This design was run with modified .lib files in place of the original ASAP7 PDK's. Gate delays, capacitances and power were changed (see the excerpt below), so these are not the results of the original ASAP7. The PDK's .lef, .gds and wire RC files are unchanged.

--- config.mk ---
export PLATFORM = asap7
export DESIGN_NAME = stream_mux_rr_flat
export DESIGN_NICKNAME = d
export VERILOG_FILES = /design/src/rtl/stream_mux_rr_if.sv /design/src/rtl/stream_mux_rr.sv /design/src/flat_wrapper.sv
export SDC_FILE = /design/constraint.sdc
export NUM_CORES = 1
export LEC_CHECK = 0
export BC_NLDM_LIB_FILES = /design/modified/asap7sc7p5t_AO_RVT_FF_nldm_211120.lib /design/modified/asap7sc7p5t_INVBUF_RVT_FF_nldm_220122.lib /design/modified/asap7sc7p5t_OA_RVT_FF_nldm_211120.lib /design/modified/asap7sc7p5t_SIMPLE_RVT_FF_nldm_211120.lib /design/modified/asap7sc7p5t_SEQ_RVT_FF_nldm_220123.lib
export BUFFER_PORTS_ARGS = -buffer_cell BUFx2_ASAP7_75t_R
export CAP_MARGIN = 20
export CORE_ASPECT_RATIO = 0.75
export CORE_MARGIN = 0.5
export CORE_UTILIZATION = 50
export CORNER = BC
export DETAILED_ROUTE_END_ITERATION = 7
export PLACE_DENSITY = 0.82
export SLEW_MARGIN = 15
export SYNTH_ARGS = -nofsm -noshare
export SYNTH_HDL_FRONTEND = slang
export SYNTH_SLANG_ARGS = --single-unit
--- constraint.sdc ---
# times in ps, capacitances in fF
create_clock -name clk -period 210 [get_ports clk]
set_input_delay 0 -clock clk [delete_from_list [all_inputs] [get_ports clk]]
set_output_delay 0 -clock clk [all_outputs]
set_load 1 [all_outputs]
--- src/rtl/stream_mux_rr_if.sv ---
// Bundle of the mux's N_CH valid/ready/last input channels and its single output stream.
// The master side drives the inputs and out_ready. The slave side is the mux itself.
interface stream_mux_rr_if #(
   parameter int unsigned N_CH   = 4,
   parameter int unsigned DATA_W = 8
);
   localparam int unsigned SEL_W = $clog2(N_CH);

   logic [N_CH-1:0]        in_valid;
   logic [N_CH*DATA_W-1:0] in_data;
   logic [N_CH-1:0]        in_last;
   logic [N_CH-1:0]        in_ready;
   logic                   out_valid;
   logic [DATA_W-1:0]      out_data;
   logic                   out_last;
   logic [SEL_W-1:0]       out_sel;
   logic                   out_ready;

   modport master (
      output in_valid, in_data, in_last, out_ready,
      input  in_ready, out_valid, out_data, out_last, out_sel
   );

   modport slave (
      input  in_valid, in_data, in_last, out_ready,
      output in_ready, out_valid, out_data, out_last, out_sel
   );
endinterface

--- src/rtl/stream_mux_rr.sv ---
// N-channel packet stream mux: grants one channel for a whole packet and drives a registered output.
// Define STREAM_MUX_FIXED_PRIO_EN to use fixed priority (lowest index wins) instead of round-robin.
module stream_mux_rr #(
   parameter int unsigned N_CH   = 4,
   parameter int unsigned DATA_W = 8
) (
   input logic           clk,
   input logic           rst,
   stream_mux_rr_if.slave io_bus
);
   localparam int unsigned SEL_W = $clog2(N_CH);

   typedef enum logic {StIdle, StLock} state_t;

   state_t            r_state;
   state_t            w_state_next;
   logic [SEL_W-1:0]  r_grant;
   logic [SEL_W-1:0]  w_grant_next;
   logic [SEL_W-1:0]  w_pick;

   logic              r_out_valid;
   logic [DATA_W-1:0] r_out_data;
   logic              r_out_last;
   logic [SEL_W-1:0]  r_out_sel;

   logic              w_any_valid;
   logic              w_out_free;
   logic              w_take;
   logic              w_grant_valid;
   logic              w_grant_last;
   logic [DATA_W-1:0] w_grant_data;
   logic [N_CH-1:0]   w_in_ready;

   assign w_any_valid   = |io_bus.in_valid;
   assign w_out_free    = !r_out_valid || io_bus.out_ready;
   assign w_grant_valid = io_bus.in_valid[r_grant];
   assign w_grant_last  = io_bus.in_last[r_grant];
   assign w_grant_data  = DATA_W'(io_bus.in_data >> (r_grant * DATA_W));
   assign w_in_ready    = (r_state == StLock && w_out_free) ? (N_CH'(1) << r_grant) : '0;
   assign w_take        = (r_state == StLock) && w_grant_valid && w_out_free;

`ifdef STREAM_MUX_FIXED_PRIO_EN
   // Descending scan so the lowest asserted index is written last and wins.
   always_comb begin
      w_pick = '0;
      for (int unsigned i = N_CH; i > 0; i--) begin
         if (io_bus.in_valid[SEL_W'(i - 1)]) w_pick = SEL_W'(i - 1);
      end
   end
`else
   logic [SEL_W-1:0] r_last_grant;
   logic [SEL_W-1:0] w_idx;

   // Scan offsets N_CH..1 so offset 1 (just after last_grant) is written last and wins;
   // offset N_CH is last_grant itself, the lowest priority.
   always_comb begin
      w_pick = r_last_grant;
      w_idx  = '0;
      for (int unsigned k = N_CH; k > 0; k--) begin
         w_idx = SEL_W'((32'(r_last_grant) + k) % N_CH);
         if (io_bus.in_valid[w_idx]) w_pick = w_idx;
      end
   end

   always_ff @(posedge clk or posedge rst) begin
      if (rst) begin
         r_last_grant <= SEL_W'(N_CH - 1);
      end else if (w_take && w_grant_last) begin
         r_last_grant <= r_grant;
      end
   end
`endif

   always_comb begin
      w_state_next = r_state;
      w_grant_next = r_grant;
      unique case (r_state)
         StIdle: begin
            if (w_any_valid) begin
               w_state_next = StLock;
               w_grant_next = w_pick;
            end
         end
         StLock: begin
            if (w_take && w_grant_last) w_state_next = StIdle;
         end
         default: w_state_next = StIdle;
      endcase
   end

   always_ff @(posedge clk or posedge rst) begin
      if (rst) begin
         r_state     <= StIdle;
         r_grant     <= '0;
         r_out_valid <= 1'b0;
         r_out_data  <= '0;
         r_out_last  <= 1'b0;
         r_out_sel   <= '0;
      end else begin
         r_state <= w_state_next;
         r_grant <= w_grant_next;
         if (w_take) begin
            r_out_valid <= 1'b1;
            r_out_data  <= w_grant_data;
            r_out_last  <= w_grant_last;
            r_out_sel   <= r_grant;
         end else if (io_bus.out_ready) begin
            r_out_valid <= 1'b0;
         end
      end
   end

   assign io_bus.in_ready  = w_in_ready;
   assign io_bus.out_valid = r_out_valid;
   assign io_bus.out_data  = r_out_data;
   assign io_bus.out_last  = r_out_last;
   assign io_bus.out_sel   = r_out_sel;
endmodule
--- src/flat_wrapper.sv ---
// flat-port wrapper written by rule: the top's interface ports become plain ports
module stream_mux_rr_flat 
#(
   parameter int unsigned N_CH   = 4,
   parameter int unsigned DATA_W = 8
)
  (clk, rst, io_bus_in_valid, io_bus_in_data, io_bus_in_last, io_bus_out_ready, io_bus_in_ready, io_bus_out_valid, io_bus_out_data, io_bus_out_last, io_bus_out_sel);
  stream_mux_rr_if #(.N_CH(N_CH), .DATA_W(DATA_W)) io_bus_i ();
  input logic clk;
  input logic rst;
  input wire logic [$bits(io_bus_i.in_valid)-1:0] io_bus_in_valid;
  input wire logic [$bits(io_bus_i.in_data)-1:0] io_bus_in_data;
  input wire logic [$bits(io_bus_i.in_last)-1:0] io_bus_in_last;
  input wire logic [$bits(io_bus_i.out_ready)-1:0] io_bus_out_ready;
  output wire logic [$bits(io_bus_i.in_ready)-1:0] io_bus_in_ready;
  output wire logic [$bits(io_bus_i.out_valid)-1:0] io_bus_out_valid;
  output wire logic [$bits(io_bus_i.out_data)-1:0] io_bus_out_data;
  output wire logic [$bits(io_bus_i.out_last)-1:0] io_bus_out_last;
  output wire logic [$bits(io_bus_i.out_sel)-1:0] io_bus_out_sel;
  assign io_bus_i.in_valid = io_bus_in_valid;
  assign io_bus_i.in_data = io_bus_in_data;
  assign io_bus_i.in_last = io_bus_in_last;
  assign io_bus_i.out_ready = io_bus_out_ready;
  assign io_bus_in_ready = io_bus_i.in_ready;
  assign io_bus_out_valid = io_bus_i.out_valid;
  assign io_bus_out_data = io_bus_i.out_data;
  assign io_bus_out_last = io_bus_i.out_last;
  assign io_bus_out_sel = io_bus_i.out_sel;
  stream_mux_rr #(.N_CH(N_CH), .DATA_W(DATA_W)) u_core (.clk(clk), .rst(rst), .io_bus(io_bus_i));
endmodule
--- asap7_excerpts/config.mk ---
# Some lines of asap7/config.mk
# The design's config.mk overrides what is set with ?=.
export DONT_USE_CELLS          = *x1p*_ASAP7* *xp*_ASAP7*
export DONT_USE_CELLS          += SDF* ICG*
export IO_PLACER_H             ?= M4
export IO_PLACER_V             ?= M5
export MIN_ROUTING_LAYER       ?= M2
export MIN_CLK_ROUTING_LAYER   ?= M4
export MAX_ROUTING_LAYER       ?= M7
--- asap7_excerpts/tech.lef ---
# Some lines of asap7/lef/asap7_tech_1x_201209.lef
LAYER M2
  TYPE ROUTING ;
  DIRECTION HORIZONTAL ;
  WIDTH 0.018 ;
  PITCH 0.045 0.036 ;
END M2
LAYER M3
  TYPE ROUTING ;
  DIRECTION VERTICAL ;
  PITCH 0.036 ;
  WIDTH 0.018 ;
END M3
LAYER M4
  TYPE ROUTING ;
  DIRECTION HORIZONTAL ;
  PITCH 0.048 ;
  WIDTH 0.024 ;
END M4
LAYER M5
  TYPE ROUTING ;
  DIRECTION VERTICAL ;
  PITCH 0.048 ;
  WIDTH 0.024 ;
END M5
LAYER M6
  TYPE ROUTING ;
  DIRECTION HORIZONTAL ;
  PITCH 0.064 ;
  WIDTH 0.032 ;
END M6
LAYER M7
  TYPE ROUTING ;
  DIRECTION VERTICAL ;
  PITCH 0.064 ;
  WIDTH 0.032 ;
  TYPE ROUTING ;
  DIRECTION VERTICAL ;
END M7
# Some lines of asap7/lef/asap7sc7p5t_28_R_1x_220121a.lef
SITE asap7sc7p5t
  CLASS CORE ;
  SIZE 0.054 BY 0.270 ;
END asap7sc7p5t
--- asap7_excerpts/setRC.tcl ---
# Some lines of asap7/setRC.tcl
# Resistance in kohm and capacitance in fF, per um of wire. Final timing uses extracted values instead.
set_layer_rc -layer M2 -resistance 4.62311E-02 -capacitance 1.84542E-01
set_layer_rc -layer M3 -resistance 3.63251E-02 -capacitance 1.53955E-01
set_layer_rc -layer M4 -resistance 2.03083E-02 -capacitance 1.89434E-01
set_layer_rc -layer M5 -resistance 1.93005E-02 -capacitance 1.71593E-01
set_layer_rc -layer M6 -resistance 1.18619E-02 -capacitance 1.76146E-01
set_layer_rc -layer M7 -resistance 1.25311E-02 -capacitance 1.47030E-01
set_wire_rc -signal -resistance 3.23151E-02 -capacitance 1.73323E-01
set_wire_rc -clock -resistance 5.13971E-02 -capacitance 1.44549E-01
--- asap7_excerpts/modified/cells.lib ---
/* Modified .lib (not the original ASAP7 values) */
/* An excerpt, not the whole library; the values are the modified ones that the flow read. Cells:
   for some kinds of gate, the type with the most instances after synthesis (run 1). It also covers
   part of the worst setup path after layout (run 1). Some of that path's arcs have their delay
   table, with only the index points near the path's slews and loads. Where several tables fit an
   arc's edges, the slowest sets its delay; tables that set no delay on this path are left out. The
   other tables are samples, cut to their first index points. All files have the units and
   conditions of the first. Everything else is left out. */
/* /design/modified/asap7sc7p5t_AO_RVT_FF_nldm_211120.lib (modified) */
library (asap7sc7p5t_AO_RVT_FF_nldm_211120) {
  delay_model : table_lookup;
  capacitive_load_unit (1,ff);
  leakage_power_unit : "1pW";
  time_unit : "1ps";
  voltage_unit : "1V";
  nom_voltage : 0.77;
  lu_table_template (delay_template_7x7_x1) {
    variable_1 : input_net_transition;
    variable_2 : total_output_net_capacitance;
  }
  cell (AO21x1_ASAP7_75t_R) {
    area : 0.08748;
    leakage_power () {
      value : 118.102;
    }
    pin (Y) {
      direction : output;
      function : "(A1 * A2) + (B)";
    }
    pin (A1) {
      direction : input;
      capacitance : 0.80601;
    }
    pin (A2) {
      direction : input;
      capacitance : 0.824425;
    }
    pin (B) {
      direction : input;
      capacitance : 0.824802;
    }
  }
  cell (AOI22x1_ASAP7_75t_R) {
    area : 0.1458;
    pin (Y) {
      direction : output;
      function : "(!A1 * !B1) + (!A1 * !B2) + (!A2 * !B1) + (!A2 * !B2)";
      timing () {
        related_pin : "A2";
        timing_sense : negative_unate;
        timing_type : combinational;
        when : "(A1 * !B1 * B2)";
        cell_rise (delay_template_7x7_x1) {
          index_1 ("20, 40");
          index_2 ("5.76, 11.52");
          values ( \
            "30.9205, 48.4236", \
            "38.5502, 56.1242" \
          );
        }
      }
    }
    pin (A1) {
      direction : input;
      capacitance : 1.55858;
    }
    pin (A2) {
      direction : input;
      capacitance : 1.73545;
    }
    pin (B1) {
      direction : input;
      capacitance : 1.43415;
    }
    pin (B2) {
      direction : input;
      capacitance : 1.62313;
    }
  }
}
/* /design/modified/asap7sc7p5t_INVBUF_RVT_FF_nldm_220122.lib (modified) */
library (asap7sc7p5t_INVBUF_RVT_FF_nldm_211120) {
  lu_table_template (delay_template_7x7_x1) {
    variable_1 : input_net_transition;
    variable_2 : total_output_net_capacitance;
  }
  cell (BUFx2_ASAP7_75t_R) {
    area : 0.0729;
    leakage_power () {
      value : 147.864;
    }
    pin (Y) {
      direction : output;
      function : "A";
    }
    pin (A) {
      direction : input;
      capacitance : 0.582812;
    }
  }
  cell (BUFx6f_ASAP7_75t_R) {
    area : 0.1458;
    pin (Y) {
      direction : output;
      function : "A";
      timing () {
        related_pin : "A";
        timing_sense : positive_unate;
        timing_type : combinational;
        cell_rise (delay_template_7x7_x1) {
          index_1 ("20, 40, 80");
          index_2 ("2.88, 5.76, 11.52");
          values ( \
            "13.7614, 15.3001, 17.9322", \
            "16.8872, 18.4691, 21.1672", \
            "20.9411, 22.6168, 25.405" \
          );
        }
      }
    }
    pin (A) {
      direction : input;
      capacitance : 1.34649;
    }
  }
  cell (INVx1_ASAP7_75t_R) {
    area : 0.04374;
    leakage_power () {
      value : 32.9424;
    }
    pin (Y) {
      direction : output;
      function : "!A";
    }
    pin (A) {
      direction : input;
      capacitance : 0.772599;
    }
  }
  cell (INVx2_ASAP7_75t_R) {
    area : 0.05832;
    pin (Y) {
      direction : output;
      function : "!A";
      timing () {
        related_pin : "A";
        timing_sense : negative_unate;
        timing_type : combinational;
        cell_fall (delay_template_7x7_x1) {
          index_1 ("5, 10, 20");
          index_2 ("2.88, 5.76, 11.52");
          values ( \
            "7.25917, 11.2192, 19.0831", \
            "9.0093, 13.0532, 20.9362", \
            "11.5194, 16.5567, 24.5821" \
          );
        }
      }
    }
    pin (A) {
      direction : input;
      capacitance : 1.49211;
    }
  }
}
/* /design/modified/asap7sc7p5t_OA_RVT_FF_nldm_211120.lib (modified) */
library (asap7sc7p5t_OA_RVT_FF_nldm_211120) {
  lu_table_template (delay_template_7x7_x1) {
    variable_1 : input_net_transition;
    variable_2 : total_output_net_capacitance;
  }
  power_lut_template (power_template_7x7_x1) {
    variable_1 : input_transition_time;
    variable_2 : total_output_net_capacitance;
  }
  cell (OA211x2_ASAP7_75t_R) {
    area : 0.11664;
    leakage_power () {
      value : 152.719;
    }
    pin (Y) {
      direction : output;
      function : "(A1 * B * C) + (A2 * B * C)";
      internal_power () {
        related_pin : "C";
        when : "(!A1 * A2 * B)";
        rise_power (power_template_7x7_x1) {
          index_1 ("5, 10");
          index_2 ("1.44, 2.88, 5.76");
          values ( \
            "0.120936, 0.124097, 0.128963", \
            "0.119814, 0.122869, 0.127776" \
          );
        }
      }
    }
    pin (A1) {
      direction : input;
      capacitance : 0.584459;
    }
    pin (A2) {
      direction : input;
      capacitance : 0.616053;
    }
    pin (B) {
      direction : input;
      capacitance : 0.471978;
    }
    pin (C) {
      direction : input;
      capacitance : 0.483042;
    }
  }
  cell (OAI21x1_ASAP7_75t_R) {
    area : 0.11664;
    pin (Y) {
      direction : output;
      function : "(!A1 * !A2) + (!B)";
      timing () {
        related_pin : "A2";
        timing_sense : negative_unate;
        timing_type : combinational;
        cell_rise (delay_template_7x7_x1) {
          index_1 ("20, 40");
          index_2 ("0.72, 1.44, 2.88");
          values ( \
            "7.01072, 8.44655, 11.0938", \
            "8.75794, 10.5113, 13.5785" \
          );
        }
      }
    }
    pin (A1) {
      direction : input;
      capacitance : 1.33835;
    }
    pin (A2) {
      direction : input;
      capacitance : 1.16523;
    }
    pin (B) {
      direction : input;
      capacitance : 1.4892;
    }
  }
}
/* /design/modified/asap7sc7p5t_SIMPLE_RVT_FF_nldm_211120.lib (modified) */
library (asap7sc7p5t_SIMPLE_RVT_FF_nldm_250407) {
  lu_table_template (delay_template_7x7) {
    variable_1 : input_net_transition;
    variable_2 : total_output_net_capacitance;
  }
  power_lut_template (power_template_7x7) {
    variable_1 : input_transition_time;
    variable_2 : total_output_net_capacitance;
  }
  cell (AND2x2_ASAP7_75t_R) {
    area : 0.08748;
    cell_leakage_power : 115.151;
    leakage_power () {
      value : 115.151;
    }
    pin (Y) {
      direction : output;
      function : "(A * B)";
      timing () {
        related_pin : "A";
        timing_sense : positive_unate;
        timing_type : combinational;
        cell_rise (delay_template_7x7) {
          index_1 ("5, 10");
          index_2 ("1.44, 2.88");
          values ( \
            "11.5812, 13.5643", \
            "12.3543, 14.3354" \
          );
        }
      }
    }
    pin (A) {
      direction : input;
      capacitance : 0.72953;
    }
    pin (B) {
      direction : input;
      capacitance : 0.744344;
    }
  }
  cell (NAND2x1_ASAP7_75t_R) {
    area : 0.08748;
    cell_leakage_power : 57.688;
    leakage_power () {
      value : 57.688;
    }
    pin (Y) {
      direction : output;
      function : "(!A) + (!B)";
      timing () {
        related_pin : "A";
        timing_sense : negative_unate;
        timing_type : combinational;
        cell_rise (delay_template_7x7) {
          index_1 ("5, 10, 20");
          index_2 ("0.72, 1.44, 2.88");
          values ( \
            "8.06514, 10.1475, 14.1953", \
            "9.76974, 11.8645, 15.9399", \
            "12.7861, 15.2785, 19.5146" \
          );
        }
      }
      internal_power () {
        related_pin : "B";
        rise_power (power_template_7x7) {
          index_1 ("5, 10");
          index_2 ("0.72, 1.44");
          values ( \
            "0.137266, 0.150076", \
            "0.125194, 0.136309" \
          );
        }
      }
    }
    pin (A) {
      direction : input;
      capacitance : 1.11135;
    }
    pin (B) {
      direction : input;
      capacitance : 1.11297;
    }
  }
  cell (NOR3x2_ASAP7_75t_R) {
    area : 0.2916;
    cell_leakage_power : 103.761;
    leakage_power () {
      value : 103.761;
    }
    pin (Y) {
      direction : output;
      function : "(!A * !B * !C)";
      timing () {
        related_pin : "C";
        timing_sense : negative_unate;
        timing_type : combinational;
        cell_fall (delay_template_7x7) {
          index_1 ("10, 20, 40");
          index_2 ("2.88, 5.76, 11.52");
          values ( \
            "15.7232, 20.1496, 28.6362", \
            "19.4736, 23.9547, 32.4846", \
            "25.3626, 30.8875, 40.2165" \
          );
        }
      }
    }
    pin (A) {
      direction : input;
      capacitance : 3.53857;
    }
    pin (B) {
      direction : input;
      capacitance : 3.45924;
    }
    pin (C) {
      direction : input;
      capacitance : 3.21089;
    }
  }
  cell (OR3x1_ASAP7_75t_R) {
    area : 0.08748;
    cell_leakage_power : 58.9734;
    leakage_power () {
      value : 58.9734;
    }
    pin (Y) {
      direction : output;
      function : "(A) + (B) + (C)";
      timing () {
        related_pin : "A";
        timing_sense : positive_unate;
        timing_type : combinational;
        cell_rise (delay_template_7x7) {
          index_1 ("5, 10");
          index_2 ("0.72, 1.44");
          values ( \
            "6.69031, 8.08429", \
            "7.63277, 9.02852" \
          );
        }
      }
    }
    pin (A) {
      direction : input;
      capacitance : 0.869414;
    }
    pin (B) {
      direction : input;
      capacitance : 0.815539;
    }
    pin (C) {
      direction : input;
      capacitance : 0.859536;
    }
  }
  cell (TIEHIx1_ASAP7_75t_R) {
    area : 0.04374;
    cell_leakage_power : 1.40105;
    leakage_power () {
      value : 1.40105;
    }
    pin (H) {
      direction : output;
      function : "1";
    }
  }
}
/* /design/modified/asap7sc7p5t_SEQ_RVT_FF_nldm_220123.lib (modified) */
library (asap7sc7p5t_SEQ_RVT_FF_nldm_220123) {
  lu_table_template (delay_template_7x7) {
    variable_1 : input_net_transition;
    variable_2 : total_output_net_capacitance;
  }
  power_lut_template (passive_power_template_7x1) {
    variable_1 : input_transition_time;
  }
  cell (DFFASRHQNx1_ASAP7_75t_R) {
    area : 0.37908;
    leakage_power () {
      value : 257.406;
    }
    pin (QN) {
      direction : output;
      function : "IQN";
      timing () {
        related_pin : "CLK";
        timing_sense : non_unate;
        timing_type : rising_edge;
        cell_fall (delay_template_7x7) {
          index_1 ("20, 40");
          index_2 ("2.88, 5.76");
          values ( \
            "50.0771, 59.5154", \
            "54.132, 63.5779" \
          );
        }
      }
    }
    pin (CLK) {
      direction : input;
      capacitance : 0.613845;
      internal_power () {
        when : "(!D * !RESETN * !SETN * !QN)";
        rise_power (passive_power_template_7x1) {
          index_1 ("5, 10, 20");
          values ( \
            "0.17394, 0.171423, 0.168985" \
          );
        }
      }
    }
    pin (D) {
      direction : input;
      capacitance : 0.760583;
    }
    pin (RESETN) {
      direction : input;
      capacitance : 0.979549;
    }
    pin (SETN) {
      direction : input;
      capacitance : 1.42064;
    }
    ff (IQN,IQNN) {
      clear : "!SETN";
      clocked_on : "CLK";
      next_state : "!D";
      preset : "!RESETN";
    }
  }
}
The following results are with the modified .lib, not the original.
# Use of the excerpt's cells after synthesis (run 1)
# synth_cells_by_type
lib_cell	count	total_area_um2
INVx1	36	1.575
NAND2x1	22	1.925
OA211x2	18	2.100
DFFASRHQNx1	17	6.444
OAI21x1	12	1.400
OR3x1	9	0.787
AO21x1	8	0.700
BUFx2	8	0.583
AND2x2	6	0.525
NOR3x2	2	0.583
INVx2	2	0.117
AOI22x1	1	0.146
TIEHIx1	1	0.044
other types (6)	14	1.575
all cells	156	18.502

# Worst setup path after layout (run 1), arc by arc
# With extracted wires. A load is pins plus wire; the timer also models wire resistance, so a delay can differ from the table's value at that load.
# layout_path_start
kind	reg-to-reg
launch_clock_arrival_ps	31.4
# layout_arcs
lib_cell	pins	edge_in_out	input_wire_delay_ps	input_slew_ps	load_fF	cell_delay_ps
DFFASRHQNx1	CLK to QN	rise to fall	0.0	24.4	3.60	53.2
NOR2x2	A to Y	fall to rise	0.4	30.8	7.36	24.0
NOR3x2	C to Y	rise to fall	1.3	35.1	3.81	25.6
AOI22x1	A2 to Y	fall to rise	0.2	30.0	7.02	38.1
BUFx6f	A to Y	rise to rise	0.4	59.8	5.47	20.2
INVx2	A to Y	rise to fall	0.5	9.6	10.97	19.4
OAI21x1	A2 to Y	fall to rise	0.7	35.8	0.84	8.7
# layout_path_end
arrival_ps	224.1
required_time_ps	228.4
setup_slack_ps	4.4

The following results are with the modified .lib, not the original.
==> results.json, run 1 <==
{
  "rsz0062_at_grt": "false",
  "clock_latency_ps": 31,
  "initial_core_util_pct": 51.8,
  "first_pass_iters": 2,
  "drc_errors": 0,
  "final_cell_mix": "BUFx2, INVx1, NAND2x1",
  "cts_buffers": 3,
  "relSlewSlack_pct": 52.9,
  "slew_viol_final": 0,
  "multi_input_area_um2": 9.74,
  "gp_congestion": 0.502,
  "swShare_pct": 59.9,
  "worstPathMaxFanout": 9,
  "final_nets": 314,
  "final_common_cell": "BUFx2",
  "num_rows": 19,
  "register_area_um2": 6.44,
  "p_leak_nw": 19.3,
  "io_buffer_count": 58,
  "stdcell_area_um2": 27.7,
  "hold_ws_ps": 1.12,
  "routedWlPerCell_um": 1.31,
  "grt_remaining_overflow": 0,
  "worst-path-buf-inv": 2,
  "drive_gt1_share_pct": 53.0,
  "worstSetupStartpointType": "flip-flop",
  "fin_tns_setup_ps": 0,
  "drt_first_iter_violations": 11,
  "crit_chain": "NOR2x2, NOR3x2, AOI22x1, BUFx6f, INVx2, OAI21x1",
  "postRouteAntennaNets": 0,
  "path_delay_family": "flip-flops",
  "skew_ps": 3.05,
  "max_freq_ghz": 4.86,
  "ys_seq_area_share_pct": 34.8,
  "vias_per_cell": 5.75,
  "place_area_um2": 24.8,
  "end_kind": "flip-flop",
  "netlist_area_um2": 18.5,
  "synth-seq-cells": 17,
  "grt_pass1_vias": 1711,
  "die_width_um": 8.02,
  "cts_tree": "built",
  "root_buffer": "BUFx2",
  "setup_viol_count_final": 0,
  "netlist-cell-type-count": 19,
  "tightest_slew_ps": 151,
  "power_mw": 0.820,
  "finalCriticalPeriod_ps": 206,
  "p_switching_mw": 0.491,
  "htreeDepth": 1,
  "path_class": "flip-flop to flip-flop",
  "irDropWorstVdd_uv": 10500,
  "p_comb_share_pct": 71.2,
  "cts.reportedPaths.clkPinSlew_ps": 24,
  "clock_sinks": 17,
  "finalCritPeriodShare_pct": 97.9,
  "powerDensity_mw_per_mm2": 29600,
  "hpwlAfterDp_um": 300,
  "internal_power_mw": 0.329,
  "dieArea_um2": 50.3,
  "status": "finished, final reports clean",
  "io_pins": 59,
  "core_area_um2": 35.7,
  "ctsResizeCount": 0,
  "utilization_pct": 77.6,
  "power_frac_clock_pct": 7.0,
  "critPathRequiredTime_ps": 228,
  "n_fill_cell": 184,
  "die_height_um": 6.27,
  "vias": 1772,
  "wl_um": 403,
  "hp-class": "primary input to flip-flop",
  "cpMaxStageDelayCell": "DFFASRHQNx1",
  "grt_first_pass_wirelength_um": 661,
  "yosys_warnings": 1,
  "post-cts-setup-buffers": 0,
  "area_growth_pct": 49.9,
  "cts.path.max_buffers": 2,
  "num_antenna_cells": 0,
  "arrival_ps": 224,
  "p_seq_share_pct": 21.8,
  "drv_cap": 0,
  "synth_cells": 156,
  "grt_use_total_pct": 10.7,
  "crit_path_max_incr_delay_ps": 53,
  "finalHoldViolations": 0,
  "avgSynthCellArea_um2": 0.119,
  "grt_max_degree": 34
}
Yosys cell counts:
master	count	area, µm²
NAND2x1	22	1.92
OA21x2	6	0.612
DFFASRHQNx1	17	6.44
AND2x2	6	0.525
NOR2x2	2	0.292
NOR3x2	2	0.583
INVx1	36	1.57
AOI21x1	3	0.350
AOI22x1	1	0.146
INVx2	2	0.117
AO22x1	1	0.131
OAI21x1	12	1.40
TIEHIx1	1	0.0437
OR4x1	1	0.102
OA211x2	18	2.10
OR3x1	9	0.787
OR2x2	1	0.0875
AO21x1	8	0.700
BUFx2	8	0.583
power by group through the flow:
stage / Sequential, mW / Clock [mW] / Combinational [mW]
after floorplan: 0.171 / 0 / 0.428
after global placement: 0.179 / 0 / 0.533
after detailed placement: 0.181 / 0 / 0.537
after CTS: 0.179 / 0.0572 / 0.581
after global routing: 0.183 / 0.0608 / 0.613
final: 0.178 / 0.0574 / 0.584
worst paths after layout:
| kind | from | to | slack (ps) | cells after the start |
|---|---|---|---|---|
| hold / removal | io_bus_in_valid[3] | u_core.r_grant[1] | 1 | 4 |
| hold reg to reg | u_core.io_bus.out_data[0] | u_core.io_bus.out_data[0] | 36 | 1 |
| min in group asynchronous | rst | u_core.io_bus.out_valid | 3 | 2 |
| setup / recovery | u_core.io_bus.out_valid | u_core.io_bus.out_data[2] | 4 | 6 |
| setup reg to reg | u_core.io_bus.out_valid | u_core.io_bus.out_data[2] | 4 | 6 |
| max in group asynchronous | rst | u_core.r_last_grant[1] | 153 | 2 |
routing by layer:
| metal | share of wire, % | track usage [%] | wire length (µm) |
|---|---|---|---|
| M2 | 34 | 22.7 | 136 |
| M7 | 0 | 0 | 0 |
| M4 | 12 | 3.46 | 49 |
| M5 | 5.2 | 4.11 | 21 |
| M6 | 0 | 0 | 0 |
| M3 | 48 | 22.2 | 194 |
layout make-up:
cell class | count | area share (%)
Clock buffer | 3 | 0.789
Sequential cell | 17 | 23.2
Multi-Input combinational cell | 92 | 35.1
Clock inverter | 1 | 0.210
Inverter | 38 | 6.10
Tap cell | 38 | 4.00
Tie cell | 17 | 2.68
Timing Repair Buffer | 102 | 27.9
cells by family (layout without fill, tap and decap cells):
logic type | Yosys count | after routing | share of synthesized area (%)
other cells | 1 | 17 | 0.236
buf+inv | 46 | 144 | 12.3
flops | 17 | 17 | 34.8
simple gates | 43 | 43 | 23.2
compound gates | 49 | 49 | 29.4
state kept, by name, summed over array words and instances (netlist names):
name,count
u_core.io_bus.out_data,8
u_core.io_bus.out_last,1
u_core.io_bus.out_sel,2
u_core.io_bus.out_valid,1
u_core.r_grant,2
u_core.r_last_grant,2
u_core.r_state,1
through the flow:
stage	std cells	setup WS, ps
after floorplan	172	9.07
after global placement	268	11.7
after detailed placement	268	10.0
after CTS	308	6.98
after global routing	308	1.96
final	308	4.35
timing repair:
action	CTS	global route
hold endpoints to repair	11	0
hold buffers	36	0
setup endpoints to repair	0	0
worst min-delay path, delay by kind of cell:
kind | cells | cell delay (ps)
buffers and inverters | 1 | 13
AO/OA/AOI/OAI | 1 | 12
AND/OR/NAND/NOR | 2 | 21
No activity file was read; power rests on OpenSTA's default activity.
==> run 2, diff against run 1 <==
==> constraint.sdc (replaced) <==
# times in ps, capacitances in fF
create_clock -name clk -period 210 [get_ports clk]
set_input_delay 21 -clock clk [delete_from_list [all_inputs] [get_ports clk]]
set_output_delay 21 -clock clk [all_outputs]
set_load 1 [all_outputs]
The following results are with the modified .lib, not the original.
==> run 2 against run 1 <==
- the run now ends with negative hold slack unresolved
- clock-buffer cell count did not move
- flip-flop and latch count did not move
- worst setup slack improved by 5.8 ps
- utilization fell by 6.9 points
- global-route usage fell by 0.95 points
- critical path type unchanged
- largest power group unchanged
==> results.json, run 2 (synthesized netlist as in run 1, its figures left out) <==
{
  "htreeDepth": 1,
  "path_class": "flip-flop to flip-flop",
  "cpMaxStageDelayCell": "DFFASRHQNx1",
  "grt_max_degree": 34,
  "largest_reg_flops": 8,
  "drv_cap": 0,
  "slew_viol_final": 0,
  "root_buffer": "BUFx2",
  "first_pass_iters": 2,
  "relSlewSlack_pct": 75.6,
  "final_cell_mix": "BUFx2, INVx1, NAND2x1",
  "area_growth_pct": 36.6,
  "core_area_um2": 35.7,
  "io_buffer_count": 58,
  "path_depth": 6,
  "hold_ws_ps": -0.0341,
  "m3_usage_pct": 19.3,
  "p_leak_nw": 16.9,
  "arrival_ps": 218,
  "crit_chain": "NOR2x2, NOR3x2, AOI22x1, BUFx6f, INVx2, OAI21x1",
  "io_pins": 59,
  "hp-class": "primary input to asynchronous set/reset pin",
  "final_common_cell": "BUFx2",
  "grt_pass1_vias": 1564,
  "setup_viol_count_final": 0,
  "status": "finished with violations",
  "num_antenna_cells": 0,
  "end_kind": "flip-flop",
  "crit_path_max_incr_delay_ps": 53,
  "worstSetupStartpointType": "flip-flop",
  "hpwlAfterDp_um": 306,
  "cts.reportedPaths.clkPinSlew_ps": 25,
  "grt_util_m2_pct": 21.2,
  "max_freq_ghz": 5.00,
  "finalHoldViolations": 1,
  "dp.cells": 269,
  "vias_per_cell": 6.01,
  "wl_um": 369,
  "cts_tree": "built",
  "cts_hold_buffers": 0,
  "num_rows": 19,
  "worstPathMaxFanout": 9,
  "powerDensity_mw_per_mm2": 30800,
  "cts.path.max_buffers": 2,
  "clock_latency_ps": 32,
  "vias": 1647,
  "initial_core_util_pct": 51.8,
  "grt_remaining_overflow": 0,
  "startpoint": "u_core.io_bus.out_valid",
  "fin_tns_setup_ps": 0,
  "failed_checks": "negative hold slack",
  "clock_sinks": 17,
  "worst-path-buf-inv": 2,
  "grt_first_pass_wirelength_um": 605,
  "instances_no_fill": 274,
  "grt_busiest_layer": "M2",
  "irDropWorstVdd_uv": 10600,
  "setup_ws_ps": 10.1,
  "die_width_um": 8.02,
  "drive_gt1_share_pct": 46.2,
  "postRouteAntennaNets": 0,
  "gr-usage-m4_pct": 4.18,
  "die_height_um": 6.27,
  "gp_congestion": 0.519,
  "dieArea_um2": 50.3,
  "utilization_pct": 70.7,
  "skew_ps": 3.89,
  "drt_first_iter_violations": 48,
  "drc_errors": 0,
  "finalCriticalPeriod_ps": 200,
  "path_delay_family": "flip-flops",
  "power_mw": 0.778,
  "routedWlPerCell_um": 1.35,
  "rsz0062_at_grt": "false",
  "critPathRequiredTime_ps": 228,
  "finalCritPeriodShare_pct": 95.2,
  "rr_startpoint": "u_core.io_bus.out_valid",
  "tightest_slew_ps": 78.2,
  "grt_use_total_pct": 9.71,
  "cts_buffers": 3,
  "final_nets": 280,
  "post-place-ws_ps": 7.13,
  "ff2ff_path_depth": 6
}
[run 2: worst register-to-register path, stage delays in order (launching register included)]
cell         delay (ps)
DFFASRHQNx1          53
NOR2x2               24
NOR3x2               27
AOI22x1              33
BUFx6f               19
INVx2                20
OAI21x1               9
[run 2: per-layer routing]
layer	routed length, µm	vias up
M2	135	839
M7	0	-
M4	43	39
M6	0	0
M1	-	643
M3	171	126
M5	18	0
[run 2: layout make-up]
cell class,count,area [µm²]
clock buffers,3,0.219
inverters,38,1.69
repair buffers,68,5.28
multi-input cells,92,9.74
flip-flops and latches,17,6.44
tie cells,17,0.744
well taps,38,1.11
fillers,228,10.5
clock inverters,1,0.0583
[run 2: power breakdown]
part	internal (mW)	switching (mW)	total [mW]	leakage, nW
clock	0.0110	0.0451	0.0561	0.255
sequential	0.113	0.0653	0.179	2.72
combinational	0.180	0.364	0.544	13.9
[run 2: through the flow]
stage                     hold slack [ps]  area (µm²)
after global routing                 1.42        25.3
final                             -0.0341        25.3
after global placement               35.5        24.9
after floorplan                      34.5        19.2
after detailed placement             35.8        24.9
after CTS                            1.67        25.2
[run 2: worst paths after layout]
path / end / slack [ps]
max in group asynchronous: u_core.io_bus.out_data[7] / 159
max: u_core.io_bus.out_data[7] / 10
min reg2reg: u_core.io_bus.out_data[7] / 36
min: u_core.io_bus.out_sel[0] / -0.03
max reg2reg: u_core.io_bus.out_data[7] / 10
min in group clk: u_core.io_bus.out_data[1] / 12
[run 2: repair_timing]
action | CTS | global route
setup buffers | 0 | 1
resized for setup | 0 | 0
endpoints found under the setup margin | 0 | 10
==> run 3, diff against run 2 <==
--- a/config.mk
+++ b/config.mk
@@ -5,15 +5,16 @@
 export SDC_FILE = /design/constraint.sdc
 export NUM_CORES = 1
 export LEC_CHECK = 0
+export ABC_AREA = 1
 export BC_NLDM_LIB_FILES = /design/modified/asap7sc7p5t_AO_RVT_FF_nldm_211120.lib /design/modified/asap7sc7p5t_INVBUF_RVT_FF_nldm_220122.lib /design/modified/asap7sc7p5t_OA_RVT_FF_nldm_211120.lib /design/modified/asap7sc7p5t_SIMPLE_RVT_FF_nldm_211120.lib /design/modified/asap7sc7p5t_SEQ_RVT_FF_nldm_220123.lib
 export BUFFER_PORTS_ARGS = -buffer_cell BUFx2_ASAP7_75t_R
 export CAP_MARGIN = 20
 export CORE_ASPECT_RATIO = 0.75
 export CORE_MARGIN = 0.5
-export CORE_UTILIZATION = 50
+export CORE_UTILIZATION = 51
 export CORNER = BC
 export DETAILED_ROUTE_END_ITERATION = 7
-export PLACE_DENSITY = 0.82
+export PLACE_DENSITY = 0.81
 export SLEW_MARGIN = 15
 export SYNTH_ARGS = -nofsm -noshare
 export SYNTH_HDL_FRONTEND = slang
The following results are with the modified .lib, not the original.
==> run 3 against run 2 <==
- sequential share of layout area fell by 2.3 points
- clock skew fell by 1.2 ps
- synthesized area rose by 16%
- combinational power rose by 24%
- via count rose by 2.9%
- the run now ends clean
- non-clock buffer count did not move
- largest power group unchanged
- routed wire length rose by 5.7%
- clock-buffer cell count rose by 1
==> results.json, run 3 <==
{
  "status": "finished, final reports clean",
  "crit_chain": "INVx6, NAND2x1, INVx2, AND2x2, BUFx2",
  "dp.cells": 293,
  "vias_per_cell": 5.67,
  "cts_buffers": 3,
  "root_buffer": "BUFx2",
  "p_leak_nw": 19.0,
  "io_pins": 59,
  "yosys_warnings": 1,
  "grt_remaining_overflow": 0,
  "finalCriticalPeriod_ps": 203,
  "drc_errors": 0,
  "ys_async_sr_fraction_pct": 100,
  "num_rows": 20,
  "grt_pass1_vias": 1668,
  "synth.most_common_cell": "INVx1",
  "drv_cap": 0,
  "ys_seq_area_share_pct": 30.2,
  "htreeDepth": 1,
  "vias": 1694,
  "postRouteAntennaNets": 0,
  "rsz0062_at_grt": "false",
  "synth-seq-cells": 17,
  "synth_common_cells": "INVx1, OAI21x1, NAND2x1",
  "skew_ps": 2.67,
  "avgSynthCellArea_um2": 0.121,
  "routedWlPerCell_um": 1.30,
  "critPathRequiredTime_ps": 189,
  "cts.reportedPaths.clkPinSlew_ps": 23,
  "gr-usage-m4_pct": 2.45,
  "power_mw": 0.894,
  "hp-class": "primary input to flip-flop",
  "drt_first_iter_violations": 20,
  "hold_depth": 3,
  "arrival_ps": 182,
  "cpMaxStageDelayCell": "DFFASRHQNx1",
  "rr_startpoint": "u_core.r_grant[0]",
  "die_width_um": 8.48,
  "worstSetupStartpointType": "flip-flop",
  "m3_usage_pct": 18.5,
  "die_height_um": 6.61,
  "io_buffer_count": 58,
  "synth_flop_cell": "DFFASRHQNx1",
  "area_growth_pct": 30.0,
  "hpwlAfterDp_um": 335,
  "cts_tree": "built",
  "initial_core_util_pct": 53.5,
  "largest_reg_flops": 8,
  "hold_ws_ps": 2.21,
  "setup_ws_ps": 6.56,
  "grt_util_m2_pct": 23.7,
  "synth_top_area_share_pct": 30.2,
  "clock_latency_ps": 31,
  "setup_viol_count_final": 0,
  "irDropWorstVdd_uv": 8760,
  "ff2ff_path_depth": 8,
  "crit_path_max_incr_delay_ps": 57,
  "final_nets": 303,
  "grt_use_total_pct": 9.60,
  "n_fill_cell": 253,
  "post-place-ws_ps": 25.1,
  "netlist_area_um2": 21.4,
  "place_area_um2": 27.3,
  "clock_sinks": 17,
  "ctsResizeCount": 0,
  "cts.path.max_buffers": 2,
  "instances_no_fill": 299,
  "slew_viol_final": 0,
  "final_common_cell": "BUFx2",
  "synth_top_cell_by_area": "DFFASRHQNx1",
  "path_class": "flip-flop to primary output",
  "grt_busiest_layer": "M2",
  "startpoint": "u_core.r_grant[0]",
  "end_kind": "primary output",
  "gp_congestion": 0.514,
  "final_cell_mix": "BUFx2, INVx1, OAI21x1",
  "finalCritPeriodShare_pct": 96.9,
  "worst-path-buf-inv": 3,
  "rrSetupSlack_ps": 17,
  "worstPathMaxFanout": 9,
  "core_area_um2": 39.9,
  "first_pass_iters": 2,
  "finalHoldViolations": 0,
  "utilization_pct": 69.6,
  "drive_gt1_share_pct": 47.5,
  "relSlewSlack_pct": 71.2,
  "grt_first_pass_wirelength_um": 678,
  "synth_cells": 177,
  "fin_tns_setup_ps": 0,
  "powerDensity_mw_per_mm2": 32200,
  "grt_max_degree": 11,
  "max_freq_ghz": 4.92,
  "tightest_slew_ps": 92.2,
  "netlist-cell-type-count": 25,
  "min_from": "io_bus_out_ready",
  "holdPathEnd": "u_core.io_bus.out_valid",
  "r2r-end": "u_core.io_bus.out_data[3]",
  "num_antenna_cells": 0,
  "stdcell_area_um2": 27.8,
  "path_delay_family": "flip-flops",
  "synth.area.top_cells": "DFFASRHQNx1, OAI21x1, INVx1, NAND2x1, NAND2x2",
  "dieArea_um2": 56.0,
  "wl_um": 390
}
run 3: kinds of logic (layout without fill, tap and decap cells):
family                    after synthesis  count (layout)  synth area share, %
other                                   1              17                0.205
and+or+nand+nor                        47              47                 22.0
DFF                                    17              17                 30.2
xor gates and xnor gates                3               3                 2.25
buffers and inverters                  55             121                 15.6
AOI/OAI and AO/OA                      54              54                 29.9
run 3: layer usage:
metal | routed length, µm | vias up
M7 | 0 | -
M6 | 0 | 0
M5 | 11 | 0
M4 | 45 | 26
M3 | 168 | 118
M2 | 165 | 856
M1 | - | 694
run 3: area by class of cell:
type | instances | area, µm² | share of cell area, %
sequential | 17 | 6.44 | 23.2
tie | 17 | 0.744 | 2.68
timing repair buffer | 68 | 5.21 | 18.7
tap | 40 | 1.17 | 4.20
inverter | 49 | 2.35 | 8.45
clock buffer | 4 | 0.321 | 1.15
multi-input combinational | 104 | 11.6 | 41.6
run 3: worst max path at each step:
stage	end	slack [ps]	depth (start not counted)
finish	io_bus_in_ready[1]	7	5
global route	io_bus_in_ready[1]	0.9	5
CTS	io_bus_in_ready[1]	6	5
detailed placement	u_core.io_bus.out_data[3]	25	7
global placement	u_core.io_bus.out_data[3]	28	7
floorplan	u_core.io_bus.out_sel[0]	48	7
run 3: power by group:
group	internal (mW)	switching, mW	leakage (nW)
clock network	0.0160	0.0438	0.351
registers	0.107	0.0518	2.66
logic	0.211	0.464	16.0
total	0.334	0.559	19.0
run 3: repair_timing:
action / 4_1_cts / 5_1_grt
hold buffers: 1 / 0
setup buffers: 1 / 0
endpoints found under the setup margin: 1 / 0
hold endpoints to repair: 1 / 0
run 3: worst reg2reg max path, delay by kind of cell (launching register included):
kind | cells | stage delay [ps]
compound gates | 3 | 37
buf+inv | 3 | 59
flops | 1 | 58
simple gates | 2 | 28
